==> src/rtl/fft_sdf_stage_ctrl.sv <==
// Frame sequencer for the 32-point radix-2 SDF FFT pipeline: input handshake, shift counting,
// per-stage butterfly/bypass selects, twiddle-ROM addresses and output framing.
module fft_sdf_stage_ctrl #(
    parameter int unsigned LOG2N  = 5,
    parameter int unsigned ADDR_W = LOG2N + 1
) (
    input  logic                    clk,
    input  logic                    rst,
    input  logic                    in_valid,
    output logic                    in_ready,
    output logic                    shift_en,
    output logic [LOG2N-1:0]        stage_act,
    output logic [LOG2N-1:0]        bf_sel,
    output logic [LOG2N*ADDR_W-1:0] tw_addr,
    output logic                    out_valid,
    output logic                    out_last,
    output logic                    busy,
    output logic                    frame_done
);
    localparam int unsigned N = 1 << LOG2N;
    localparam logic [ADDR_W-1:0] G_LAST_IN = ADDR_W'(N - 1);
    localparam logic [ADDR_W-1:0] G_END     = ADDR_W'(2 * N - 2);

    typedef enum logic [1:0] {IDLE, RUN, FLUSH} state_t;

    state_t            state, state_nx;
    logic [ADDR_W-1:0] g, g_nx;
    logic [ADDR_W:0]   l_s [LOG2N];

    always_ff @(posedge clk or posedge rst) begin
        if (rst) begin
            state      <= IDLE;
            g          <= '0;
            frame_done <= 1'b0;
        end else begin
            state      <= state_nx;
            g          <= g_nx;
            frame_done <= out_last;
        end
    end

    always_comb begin
        state_nx = state;
        g_nx     = g;
        in_ready = ((state == IDLE) || (state == RUN)) && !rst;
        shift_en = (in_valid && in_ready) || (state == FLUSH);
        busy     = (state != IDLE);
        unique case (state)
            IDLE: begin
                if (shift_en) begin
                    state_nx = RUN;
                    g_nx     = ADDR_W'(1);
                end
            end
            RUN: begin
                if (shift_en) begin
                    if (g == G_LAST_IN) state_nx = FLUSH;
                    g_nx = g + 1'b1;
                end
            end
            FLUSH: begin
                if (g == G_END) begin
                    state_nx = IDLE;
                    g_nx     = '0;
                end else begin
                    g_nx = g + 1'b1;
                end
            end
            default: begin
                state_nx = IDLE;
                g_nx     = '0;
            end
        endcase
    end

    // l_s = g - off_s kept one bit wider than g; its MSB is the sign (sample not yet reached stage s)
    always_comb begin
        stage_act = '0;
        bf_sel    = '0;
        tw_addr   = '0;
        for (int unsigned s = 0; s < LOG2N; s++) begin
            l_s[s] = {1'b0, g} - (ADDR_W + 1)'(N - (N >> s));
            if (shift_en && !l_s[s][ADDR_W] && (l_s[s][ADDR_W-1:0] < ADDR_W'(N))) begin
                stage_act[s]               = 1'b1;
                bf_sel[s]                  = l_s[s][LOG2N-1-s];
                tw_addr[s*ADDR_W +: ADDR_W] = l_s[s][ADDR_W-1:0] + ADDR_W'(N >> (s + 1));
            end
        end
    end

    assign out_valid = shift_en && (g >= G_LAST_IN) && (g <= G_END);
    assign out_last  = shift_en && (g == G_END);

endmodule

==> config.mk <==
export PLATFORM = asap7
export DESIGN_NAME = fft_sdf_stage_ctrl
export DESIGN_NICKNAME = d
export VERILOG_FILES = /design/src/rtl/fft_sdf_stage_ctrl.sv
export SDC_FILE = /design/constraint.sdc
export NUM_CORES = 1
export LEC_CHECK = 0
export BUFFER_PORTS_ARGS = -buffer_cell BUFx2_ASAP7_75t_R
export CAP_MARGIN = 10
export CELL_PAD_IN_SITES_DETAIL_PLACEMENT = 0
export CELL_PAD_IN_SITES_GLOBAL_PLACEMENT = 1
export CORE_ASPECT_RATIO = 0.8
export CORE_MARGIN = 2
export CORE_UTILIZATION = 41
export CORNER = WC
export CTS_BUF_LIST = BUFx8_ASAP7_75t_R
export DETAILED_ROUTE_END_ITERATION = 8
export HOLD_SLACK_MARGIN = 5.0
export PLACE_DENSITY_LB_ADDON = 0.08
export REMOVE_ABC_BUFFERS = 1
export SYNTH_ARGS = -nofsm -noshare
export SYNTH_HDL_FRONTEND = slang
export SYNTH_SLANG_ARGS = --single-unit
==> constraint.sdc <==
# times in ps, capacitances in fF
create_clock -name clk -period 1090 [get_ports clk]
set_input_delay 54.5 -clock clk [delete_from_list [all_inputs] [get_ports clk]]
set_output_delay 54.5 -clock clk [all_outputs]
set_load 1 [all_outputs]
### Yosys cells after proc, flatten, opt, wreduce, memory -nomap -nowiden

Cells that the tools add are included.

| word-level totals | value |
|---|---|
| register bits after elaboration | 9 |
| bits of input ports | 3 |
| output and inout bits | 46 |
| word-level logic and storage cells | 77 |

| operators by class | value |
|---|---|
| add/subtract/negate cells | 10 |
| magnitude comparators | 7 |
| eq/ne operators | 8 |
| muxes and demuxes | 24 |
| reduce and logical (&&, ||, !) cells | 25 |

Operators with widths:

| cell | number |
|---|---|
| 2-to-1 mux 6 bit | 8 |
| < comparator 6 bit, second input constant | 5 |
| subtractor 6 x 5 -> 7 bit, second input constant | 4 |
| case mux 6 bit (3 select lines) | 1 |
| logical AND 1 bit | 14 |
| adder 6 x 1 -> 6 bit, second input constant | 2 |
| 2-to-1 mux 1 bit | 10 |
| 2-to-1 mux 2 bit | 4 |
| adder 6 x 2 -> 6 bit, second input constant | 1 |
| adder 6 x 3 -> 6 bit, second input constant | 1 |
| adder 6 x 4 -> 6 bit, second input constant | 1 |
| adder 6 x 5 -> 6 bit, second input constant | 1 |
| == test 6 x 5 -> 1 bit, second input constant | 1 |
| == test 6 bit, second input constant | 1 |
| greater-or-equal comparator 6 x 5 -> 1 bit, second input constant | 1 |
| <= comparator 6 bit, second input constant | 1 |
| case mux 2 bit (3 select lines) | 1 |
| zero test 1 bit | 5 |
| inequality test 2 x 1 -> 1 bit, second input constant | 2 |
| inequality test 2 bit, second input constant | 2 |
| AND reduction 4 bit | 1 |
| == test 2 x 1 -> 1 bit, second input constant | 1 |
| == test 2 bit, second input constant | 1 |
| zero test 2 bit | 1 |
| other kinds (3) | 4 |

### Longest topological paths before layout

Gate-level depths: netlist (run 1).

| depth | value |
|---|---|
| depth in word-level cells | 8 |
| mapped depth | 7 |
| depth with buffers taken out | 4 |

### Worst setup path before layout (run 1)

No wires, ideal clock.

| timing | value |
|---|---|
| path kind | register to output |
| start point | register g[1] |
| end point | output port tw_addr[27] |
| arrival time | 388.8 ps |
| required time | 1035.5 ps |
| path slack | 646.7 ps |
| cell stages (with the launch flop) | 6 |
| buffers on the path | 2 |
| path through | DFFASRHQNx1 > OR5x1 > OA211x2 > BUFx6f > OA211x2 > BUFx6f |

| between the ends | value |
|---|---|
| word-level cells in the longest chain between the ends | 5 |
| elaborated cells on any way between the ends | 7 |
| classes of those cells | 2 x add/sub; 1 x order compare; 1 x mux; 3 x reduce/logical |

RTL lines:

| what | RTL line | source |
|---|---|---|
| start: declaration | 27 | `logic [ADDR_W-1:0] g, g_nx;` |
| start signal: assignment | 37 | `g <= g_nx;` |
| subtractor 6 x 5 -> 7 bit (*) | 82 | `l_s[s] = {1'b0, g} - (ADDR_W + 1)'(N - (N >> s));` |
| parallel branches: the longest is 3 deep, another holds < comparator 6 bit | n/a |  |
| 2-to-1 mux 6 bit (*) | 83 | `if (shift_en && !l_s[s][ADDR_W] && (l_s[s][ADDR_W-1:0] < ADDR_W'(N))) begin` |
| end: declaration | 14 | `output logic [LOG2N*ADDR_W-1:0] tw_addr,` |

Every way passes the cells marked *.

### Worst setup path in the final report (run 1)

| timing | value |
|---|---|
| start point | register g[3] |
| end point | output port tw_addr[27] |

The elaborated chain is that of the path after synthesis.

==> results of run 1 <==
-- cells by family (layout without fill, tap and decap cells) --
logic type / count (synthesis) / after routing / share of synthesized area
and+or+nand+nor: 68 / 68 / 0.385
AOI/OAI and AO/OA: 32 / 32 / 0.219
buffers and inverters: 27 / 65 / 0.112
DFF: 9 / 9 / 0.212
xor gates and xnor gates: 7 / 7 / 0.0696
other: 1 / 9 / 0.00271
-- worst max path at each step --
stage | depth (start not counted) | startpoint | endpoint | slack [ps]
final | 4 | g[3]$_DFFE_PP0P_ | tw_addr[27] | 521
after global routing | 4 | g[3]$_DFFE_PP0P_ | tw_addr[27] | 508
after CTS | 4 | g[3]$_DFFE_PP0P_ | tw_addr[27] | 522
after detailed placement | 4 | g[3]$_DFFE_PP0P_ | tw_addr[27] | 588
after global placement | 4 | g[3]$_DFFE_PP0P_ | tw_addr[27] | 591
after floorplan | 3 | g[3]$_DFFE_PP0P_ | tw_addr[27] | 641
-- sequential cells by signal, summed over array words and instances (netlist names) --
register    count
frame_done      1
g               6
state           2
-- final cells by class --
| type | count | area (sq um) | area share |
|---|---|---|---|
| well taps | 40 | 1.17 | 0.0569 |
| multi-input cells | 107 | 10.9 | 0.530 |
| clock inverters | 1 | 0.0437 | 0.00213 |
| repair buffers | 48 | 3.50 | 0.171 |
| inverters | 13 | 0.598 | 0.0292 |
| tie cells | 9 | 0.394 | 0.0192 |
| clock buffers | 3 | 0.525 | 0.0256 |
| flip-flops and latches | 9 | 3.41 | 0.166 |
-- stage by stage --
step	instances	worst slack, ps
after floorplan	138	641
after global placement	226	591
after detailed placement	226	588
after CTS	230	522
after global routing	230	508
final	230	521
-- power by group through the flow --
stage	clock network [mW]	registers, mW	logic [mW]
after floorplan	0	0.0171	0.0320
after global placement	0	0.0188	0.0413
after detailed placement	0	0.0189	0.0416
after CTS	0.0106	0.0188	0.0417
after global routing	0.0108	0.0194	0.0432
final	0.0105	0.0187	0.0411
-- synthesized netlist by cell type, drive strengths merged --
master     count  share of area
DFFASRHQN      9           0.21
XNOR2          6          0.060
XOR2           1         0.0099
NOR2           9          0.049
BUF           14          0.075
TIEHI          1         0.0027
AO31           2          0.029
OA211          6          0.043
NAND2          5          0.027
OR4            4          0.025
AND3           8          0.043
AND5           2          0.014
AO221          1         0.0090
AO21          11          0.060
OAI21          1         0.0072
AOI21          1         0.0072
OR5            3          0.022
AND4           4          0.025
OR2            1         0.0054
AND2          27           0.15
INV           13          0.037
OA21          10          0.063
OR3            5          0.027
-- worst max-delay path, delay by kind of cell (launching register included) --
family	cells	cell delay, ps
flip-flops	1	163
AND/OR/NAND/NOR	1	107
buffers and inverters	1	32
AO/OA/AOI/OAI	2	150
-- routing by layer --
metal	up-vias	track usage
M1	572	-
M2	785	0.0978
M3	108	0.103
M4	33	0.0256
M5	0	0.0117
M6	0	0
M7	-	0
==> impl_metrics.csv, run 1 <==
group,metric,value,unit
status,status,"complete, no violations",
timing,final-max-slew-violation-count,0,
timing,clock.fmax,1.76,GHz
power_and_ir_drop,p_int,0.0408,mW
floorplanning,coreArea,37.3,sq um
placed_design,dp_hpwl,354,microns
job,cap_violations,0,
logic_synthesis,syn-instance-count,144,
timing,finalCriticalPeriod,569,ps
power_and_ir_drop,power_switching,0.0293,mW
final_layout,final_common_cell,"BUFx2",
logic_synthesis,avgSynthCellArea,0.112,sq um
logic_synthesis,synth_area,16.1,sq um
worst_setup_path,worstReg2RegEnd,"g[2]$_DFFE_PP0P_",
clocking,cts.sinks,9,
power_and_ir_drop,pwr-share-comb,0.584,
power_and_ir_drop,vdd.ir_drop.worst,0.000859,V
placed_design,gp_congestion,0.530,
floorplanning,die_h,9.61,microns
final_layout,final_cell_area,20.5,sq um
worst_setup_path,crit_fanout,16,
timing,period_share,0.522,
logic_synthesis,yosys_warnings,1,
drt,ant_nets,0,
clocking,cts_buffers,3,
floorplanning,io_pins,49,
global_routing,grt-ovfl-total,0,
timing,setup-tns-final,0,ps
drt,wl_per_cell,1.95,microns
timing,setup_viol,0,
clocking,cts_hold_buf,0,
drt,drt_wl_total,449,microns
clocking,cts_tree,"done",
timing,hold_viol,0,
clocking,cts_setup_buffers,0,
worst_setup_path,cpMostUsedCell,"OA211x2",
worst_setup_path,critPathKind,"flop to output port",
global_routing,grt_first_pass_wirelength,676,microns
power_and_ir_drop,cellPowerDensity,3430,nW/um^2
floorplanning,fp-row-count,20,
clocking,cts_root_buffer,"BUFx8",
worst_setup_path,crit_required,1036,ps
drt,wl_m2,167,microns
logic_synthesis,ys_seq_elements,9,
drt,first_pass_iters,3,
power_and_ir_drop,leakage,283,nW
worst_setup_path,worstReg2RegStart,"g[3]$_DFFE_PP0P_",
worst_setup_path,crit_chain,"OR5x1, OA211x2, OA211x2, BUFx2",
final_layout,layout_common_cells,"48 x BUFx2, 27 x AND2x2, 12 x INVx1, 11 x AO21x1, 10 x OA21x2",
floorplanning,fp.dieW,11.0,microns
worst_setup_path,critPathSlowestCell,"DFFASRHQNx1",
clocking,cts_max_level,1,
power_and_ir_drop,seq_power_share,0.266,
final_layout,fin_nets,194,
drt,route.m3.wl,216,microns
drt,initialDrtViolationCount,39,
final_layout,diodes,0,
power_and_ir_drop,total_power,0.0704,mW
worst_setup_path,r2r_cells,4,
drt,top_layer,"M5",
timing,worstMarginPinSlew,195,ps
placed_design,postPlaceCellArea,19.9,sq um
worst_setup_path,rrSetupSlack,662,ps
worst_setup_path,slowest_delay,163,ps
worst_hold_path,hold_path_class,"input port to asynchronous set/reset pin",
clocking,clockBufferDepth,2,
worst_setup_path,cp-start-kind,"flop",
global_routing,grt_pass1_vias,1328,
timing,rsz0062_at_grt,"no",
timing,slew_headroom,0.390,
placed_design,io_buffer_count,48,
drt,route.detailed.drc,0,
clocking,cts_resized,0,
timing,clock_skew,1.76,ps
drt,m4_length,47,microns
final_layout,area_growth,27.1,%
global_routing,gr-usage-all-layers,0.0493,
floorplanning,fp.dieArea,106,sq um
final_layout,fillers,247,
clocking,clock_latency,60,ps
drt,via_count,1498,
timing,hold_ws,19.2,ps
logic_synthesis,ys_seq_area_frac,0.212,
final_layout,utilization,0.549,
clocking,clk_pin_slew,17,ps
worst_setup_path,crit_arrival,515,ps
drt,viasPerCell,6.51,
global_routing,grt_max_degree,17,
logic_synthesis,ys_types,26,
floorplanning,initial_core_util,0.432,
final_layout,layout-drive-gt1-share,0.558,
power_and_ir_drop,pwr-share-clk,0.150,
power_and_ir_drop,swShare,0.416,
worst_setup_path,setup.worst_path.end_class,"output port",
No activity file was read; power rests on OpenSTA's default activity.
==> run 2, diff against run 1 <==
--- a/config.mk
+++ b/config.mk
@@ -11,7 +11,7 @@
 export CELL_PAD_IN_SITES_GLOBAL_PLACEMENT = 1
 export CORE_ASPECT_RATIO = 0.8
 export CORE_MARGIN = 2
-export CORE_UTILIZATION = 41
+export CORE_UTILIZATION = 34
 export CORNER = WC
 export CTS_BUF_LIST = BUFx8_ASAP7_75t_R
 export DETAILED_ROUTE_END_ITERATION = 8
==> constraint.sdc (replaced) <==
# times in ps, capacitances in fF
create_clock -name clk -period 500 [get_ports clk]
set_input_delay 25 -clock clk [delete_from_list [all_inputs] [get_ports clk]]
set_output_delay 25 -clock clk [all_outputs]
set_load 1 [all_outputs]
==> run 2 against run 1 <==
Net effect:
- final cell count rose by 7.8%
- global-route usage fell by 0.23 points
- final area rose by 5.6%
- routed wire length rose by 5.1%
- critical path type unchanged
- clock-buffer cell count did not move
==> impl_metrics.csv, run 2 (synthesized netlist as in run 1, its figures left out) <==
group,metric,value,unit
status,status,"complete, no violations",
worst_setup_path,critPathKind,"flop to output port",
placed_design,postPlaceCellArea,20.6,sq um
global_routing,grt_first_pass_wirelength,717,microns
worst_setup_path,crit_arrival,463,ps
final_layout,multi_input_area,10.9,sq um
clocking,clk_pin_slew,17,ps
power_and_ir_drop,cellPowerDensity,7530,nW/um^2
worst_setup_path,setup.worst_path.end_class,"output port",
floorplanning,fp.dieW,11.7,microns
job,cap_violations,0,
clocking,cts_resized,0,
final_layout,fillers,267,
floorplanning,fp.dieArea,119,sq um
final_layout,utilization,0.479,
timing,clock.fmax,2.05,GHz
global_routing,grt-ovfl-total,0,
placed_design,dp_hpwl,376,microns
clocking,cts_root_buffer,"BUFx8",
drt,wl_per_cell,1.90,microns
clocking,cts_tree,"done",
final_layout,diodes,0,
power_and_ir_drop,vdd.ir_drop.worst,0.00199,V
drt,route.detailed.drc,0,
final_layout,largest_register,"g",
placed_design,gp_congestion,0.542,
floorplanning,io_pins,49,
final_layout,layout_common_cells,"62 x BUFx2, 27 x AND2x2, 11 x INVx1, 11 x AO21x1, 10 x OA21x2",
drt,drt_wl_total,472,microns
global_routing,gr-usage-all-layers,0.0470,
final_layout,area_growth,34.3,%
floorplanning,initial_core_util,0.357,
final_layout,largest_reg_flops,6,
drt,first_pass_iters,4,
drt,ant_nets,0,
floorplanning,coreArea,45.2,sq um
timing,finalCriticalPeriod,488,ps
global_routing,grt_max_degree,15,
global_routing,grt_pass1_vias,1370,
placed_design,io_buffer_count,48,
worst_setup_path,r2r_cells,6,
timing,worstMarginPinSlew,111,ps
worst_hold_path,hold_path_class,"input port to asynchronous set/reset pin",
timing,period_share,0.976,
timing,clock_skew,1.58,ps
drt,initialDrtViolationCount,42,
floorplanning,die_h,10.2,microns
timing,final-max-slew-violation-count,0,
timing,slew_headroom,0.653,
timing,rsz0062_at_grt,"no",
final_layout,reg_top3,"g: 6 flops, state: 2 flops, frame_done: 1 flops",
final_layout,final_cell_area,21.7,sq um
timing,hold_viol,0,
clocking,cts.sinks,9,
floorplanning,fp-row-count,22,
final_layout,fin_nets,208,
power_and_ir_drop,total_power,0.163,mW
worst_setup_path,crit_required,475,ps
final_layout,seq_area,3.41,sq um
drt,via_count,1552,
timing,setup_viol,0,
clocking,cts_max_level,1,
power_and_ir_drop,leakage,300,nW
final_layout,layout-drive-gt1-share,0.593,
worst_setup_path,cp-start-kind,"flop",
timing,setup-tns-final,0,ps
clocking,cts_buffers,3,
final_layout,final_common_cell,"BUFx2",
drt,viasPerCell,6.26,
clocking,clockBufferDepth,2,
worst_setup_path,crit_fanout,8,
clocking,clock_latency,60,ps
## run 2: changes by cell type in the layout (fill, tap and decap cells not counted)
cell	delta
BUFx2	+14
INVx1	-1
INVx2	+1
## run 2: what timing repair did
item,4_1_cts,5_1_grt
cloned,0,0
setup endpoints to repair,1,1
setup buffers,3,3
hold endpoints to repair,9,0
hold buffers,1,0
## run 2: metal layers
metal	GRT usage	routed length, microns	vias up	share of wire
M7	0	0	-	0
M6	0	0	0	0
M1	-	-	600	-
M4	0.0229	53	37	0.11
M2	0.0994	177	801	0.38
M3	0.0908	219	114	0.46
M5	0.0156	22	0	0.047
## run 2: power by group
part,internal [mW],switching [mW]
clock network,0.0163,0.00712
logic,0.0579,0.0533
registers,0.0213,0.00683
total,0.0955,0.0672
## run 2: critical path: stages, from the launching register on
cell and delay [ps]:
DFFASRHQNx1 122, OR5x1 98, OA211x2 85, OA211x2 65
BUFx2 32
## run 2: per-stage QoR
stage / worst slack (ps) / std cells / hold slack, ps
2_1_floorplan: 80.5 / 138 / 15.7
3_3_place_gp: 73.3 / 237 / 57.3
3_5_place_dp: 65.0 / 237 / 58.6
4_1_cts: 5.58 / 245 / 16.6
5_1_grt: 1.80 / 248 / 18.5
6_report: 12.2 / 248 / 16.3
## run 2: path summary, 6_finish.rpt
check	startpoint	endpoint	slack [ps]
max	g[3]$_DFFE_PP0P_	tw_addr[27]	12
max reg2reg	g[2]$_DFFE_PP0P_	g[5]$_DFFE_PP0P_	98
min	rst	g[4]$_DFFE_PP0P_	16
min reg2reg	state[0]$_DFFE_PP0P_	state[0]$_DFFE_PP0P_	153
max in group asynchronous	rst	g[0]$_DFFE_PP0P_	457
min in group clk	in_valid	state[1]$_DFFE_PP0P_	39
## run 2: area by class of cell
cell class	instances	share of cell area
tap	44	0.0593
inverter	13	0.0276
clock inverter	1	0.00269
timing repair buffer	62	0.209
sequential	9	0.158
clock buffer	3	0.0242
multi-input combinational	107	0.502
tie	9	0.0182
==> run 3, diff against run 2 <==
--- a/config.mk
+++ b/config.mk
@@ -9,7 +9,7 @@
 export CAP_MARGIN = 10
 export CELL_PAD_IN_SITES_DETAIL_PLACEMENT = 0
 export CELL_PAD_IN_SITES_GLOBAL_PLACEMENT = 1
-export CORE_ASPECT_RATIO = 0.8
+export CORE_ASPECT_RATIO = 2
 export CORE_MARGIN = 2
 export CORE_UTILIZATION = 34
 export CORNER = WC
==> run 3 against run 2 <==
Net effect:
- final area grew 2.8%
- clock skew grew 0.070 ps
- largest power group unchanged
- hold slack gained 0.66 ps
==> impl_metrics.csv, run 3 (synthesized netlist as in run 1, its figures left out) <==
group,metric,value,unit
placed_design,dp_hpwl,421,microns
final_layout,fillers,284,
floorplanning,die_h,13.7,microns
global_routing,gr-usage-all-layers,0.0485,
worst_setup_path,critPathSlowestCell,"DFFASRHQNx1",
global_routing,grt_first_pass_wirelength,762,microns
status,status,"complete, no violations",
clocking,clockBufferDepth,2,
global_routing,grt_max_degree,15,
drt,first_pass_iters,3,
final_layout,reg_top3,"g: 6 flops, state: 2 flops, frame_done: 1 flops",
worst_setup_path,critPathKind,"flop to output port",
final_layout,area_growth,38.1,%
worst_setup_path,slowest_delay,123,ps
floorplanning,coreArea,45.4,sq um
final_layout,largest_register,"g",
final_layout,largest_reg_flops,6,
clocking,cts_max_level,1,
clocking,clock_latency,60,ps
worst_setup_path,crit_fanout,8,
power_and_ir_drop,total_power,0.162,mW
final_layout,fin_nets,206,
clocking,cts_root_buffer,"BUFx8",
drt,drt_wl_total,490,microns
global_routing,grt_pass1_vias,1431,
floorplanning,io_pins,49,
drt,initialDrtViolationCount,28,
timing,worstMarginPinSlew,121,ps
timing,clock.fmax,2.06,GHz
clocking,cts_tree,"done",
clocking,clk_pin_slew,17,ps
worst_setup_path,setup.worst_path.end_class,"output port",
placed_design,postPlaceCellArea,21.4,sq um
drt,ant_nets,0,
worst_setup_path,cp-start-kind,"flop",
placed_design,gp_congestion,0.536,
timing,hold_viol,0,
drt,viasPerCell,5.29,
timing,setup_viol,0,
clocking,cts.sinks,9,
floorplanning,initial_core_util,0.355,
timing,hold_ws,17.0,ps
clocking,cts_resized,0,
drt,via_count,1439,
floorplanning,fp.dieW,8.87,microns
timing,slew_headroom,0.621,
power_and_ir_drop,cellPowerDensity,7260,nW/um^2
final_layout,final_cell_area,22.3,sq um
final_layout,layout-drive-gt1-share,0.589,
power_and_ir_drop,leakage,297,nW
placed_design,pre_cts_slack,77.0,ps
global_routing,grt-ovfl-total,0,
timing,clock_skew,1.65,ps
final_layout,layout_common_cells,"60 x BUFx2, 27 x AND2x2, 11 x INVx1, 11 x AO21x1, 10 x OA21x2",
clocking,cts_buffers,3,
final_layout,final_common_cell,"BUFx2",
worst_setup_path,crit_required,475,ps
drt,route.detailed.drc,0,
worst_setup_path,crit_arrival,461,ps
final_layout,diodes,0,
worst_hold_path,hold_path_class,"input port to asynchronous set/reset pin",
placed_design,io_buffer_count,48,
worst_setup_path,crit_chain,"BUFx2, BUFx2, NOR2x1, AND4x1, OA21x2, BUFx2",
floorplanning,fp-row-count,35,
timing,worst_slack,14.5,ps
drt,wl_per_cell,1.80,microns
timing,finalCriticalPeriod,486,ps
worst_setup_path,r2r_cells,6,
power_and_ir_drop,vdd.ir_drop.worst,0.00245,V
job,cap_violations,0,
floorplanning,fp.dieArea,122,sq um
timing,period_share,0.971,
timing,final-max-slew-violation-count,0,
worst_setup_path,cpMostUsedCell,"BUFx2",
run 3: cell types whose count changed in the layout (fill, tap and decap cells not counted), sizes merged:
| cell | before | now |
|---|---|---|
| BUF | 65 | 63 |
run 3: repair_timing:
| action | 4_1_cts | 5_1_grt |
|---|---|---|
| setup endpoints to repair | 0 | 1 |
| setup buffers | 0 | 3 |
| hold buffers | 1 | 0 |
| endpoints found under the hold margin | 9 | 0 |
run 3: layout make-up:
class	instances	area (sq um)	share of cell area
well taps	70	2.04	0.0917
repair buffers	60	4.37	0.196
clock inverters	1	0.0583	0.00262
multi-input cells	107	10.9	0.488
flip-flops and latches	9	3.41	0.153
clock buffers	3	0.525	0.0236
inverters	13	0.598	0.0268
tie cells	9	0.394	0.0177
run 3: path summary, 6_finish.rpt:
path	start	endpoint	slack [ps]
worst max-delay path	g[2]$_DFFE_PP0P_	out_valid	14
worst min register to register	g[0]$_DFFE_PP0P_	g[0]$_DFFE_PP0P_	150
max in group asynchronous	rst	g[3]$_DFFE_PP0P_	457
worst max register to register	g[2]$_DFFE_PP0P_	g[5]$_DFFE_PP0P_	75
worst min-delay path	rst	g[5]$_DFFE_PP0P_	17
min in group clk	in_valid	state[1]$_DFFE_PP0P_	44
run 3: critical path, delay by kind of cell (launching register included):
family                 cells  cell delay [ps]
buffers and inverters      3              120
flip-flops                 1              123
AND/OR/NAND/NOR            2              112
AO/OA/AOI/OAI              1               43
run 3: report_power, final:
part / internal, mW / total (mW) / switching, mW / leakage [nW]
clock network: 0.0163 / 0.0232 / 0.00690 / 10.6
logic: 0.0569 / 0.110 / 0.0526 / 264
registers: 0.0213 / 0.0287 / 0.00735 / 22.7
run 3: per-stage QoR:
step,instances,util,TNS [ps]
after floorplan,138,-,0
after global placement,264,0.471,0
after detailed placement,264,0.471,0
after CTS,269,0.485,0
after global routing,272,0.490,-1.33
final,272,0.490,0
run 3: metal layers:
layer | track usage | vias to the layer above | wire length, microns
M2 | 0.0912 | 752 | 162
M6 | 0 | 0 | 0
M7 | 0 | - | 0
M5 | 0.0139 | 0 | 15
M1 | - | 596 | -
M3 | 0.112 | 68 | 274
M4 | 0.0139 | 23 | 37
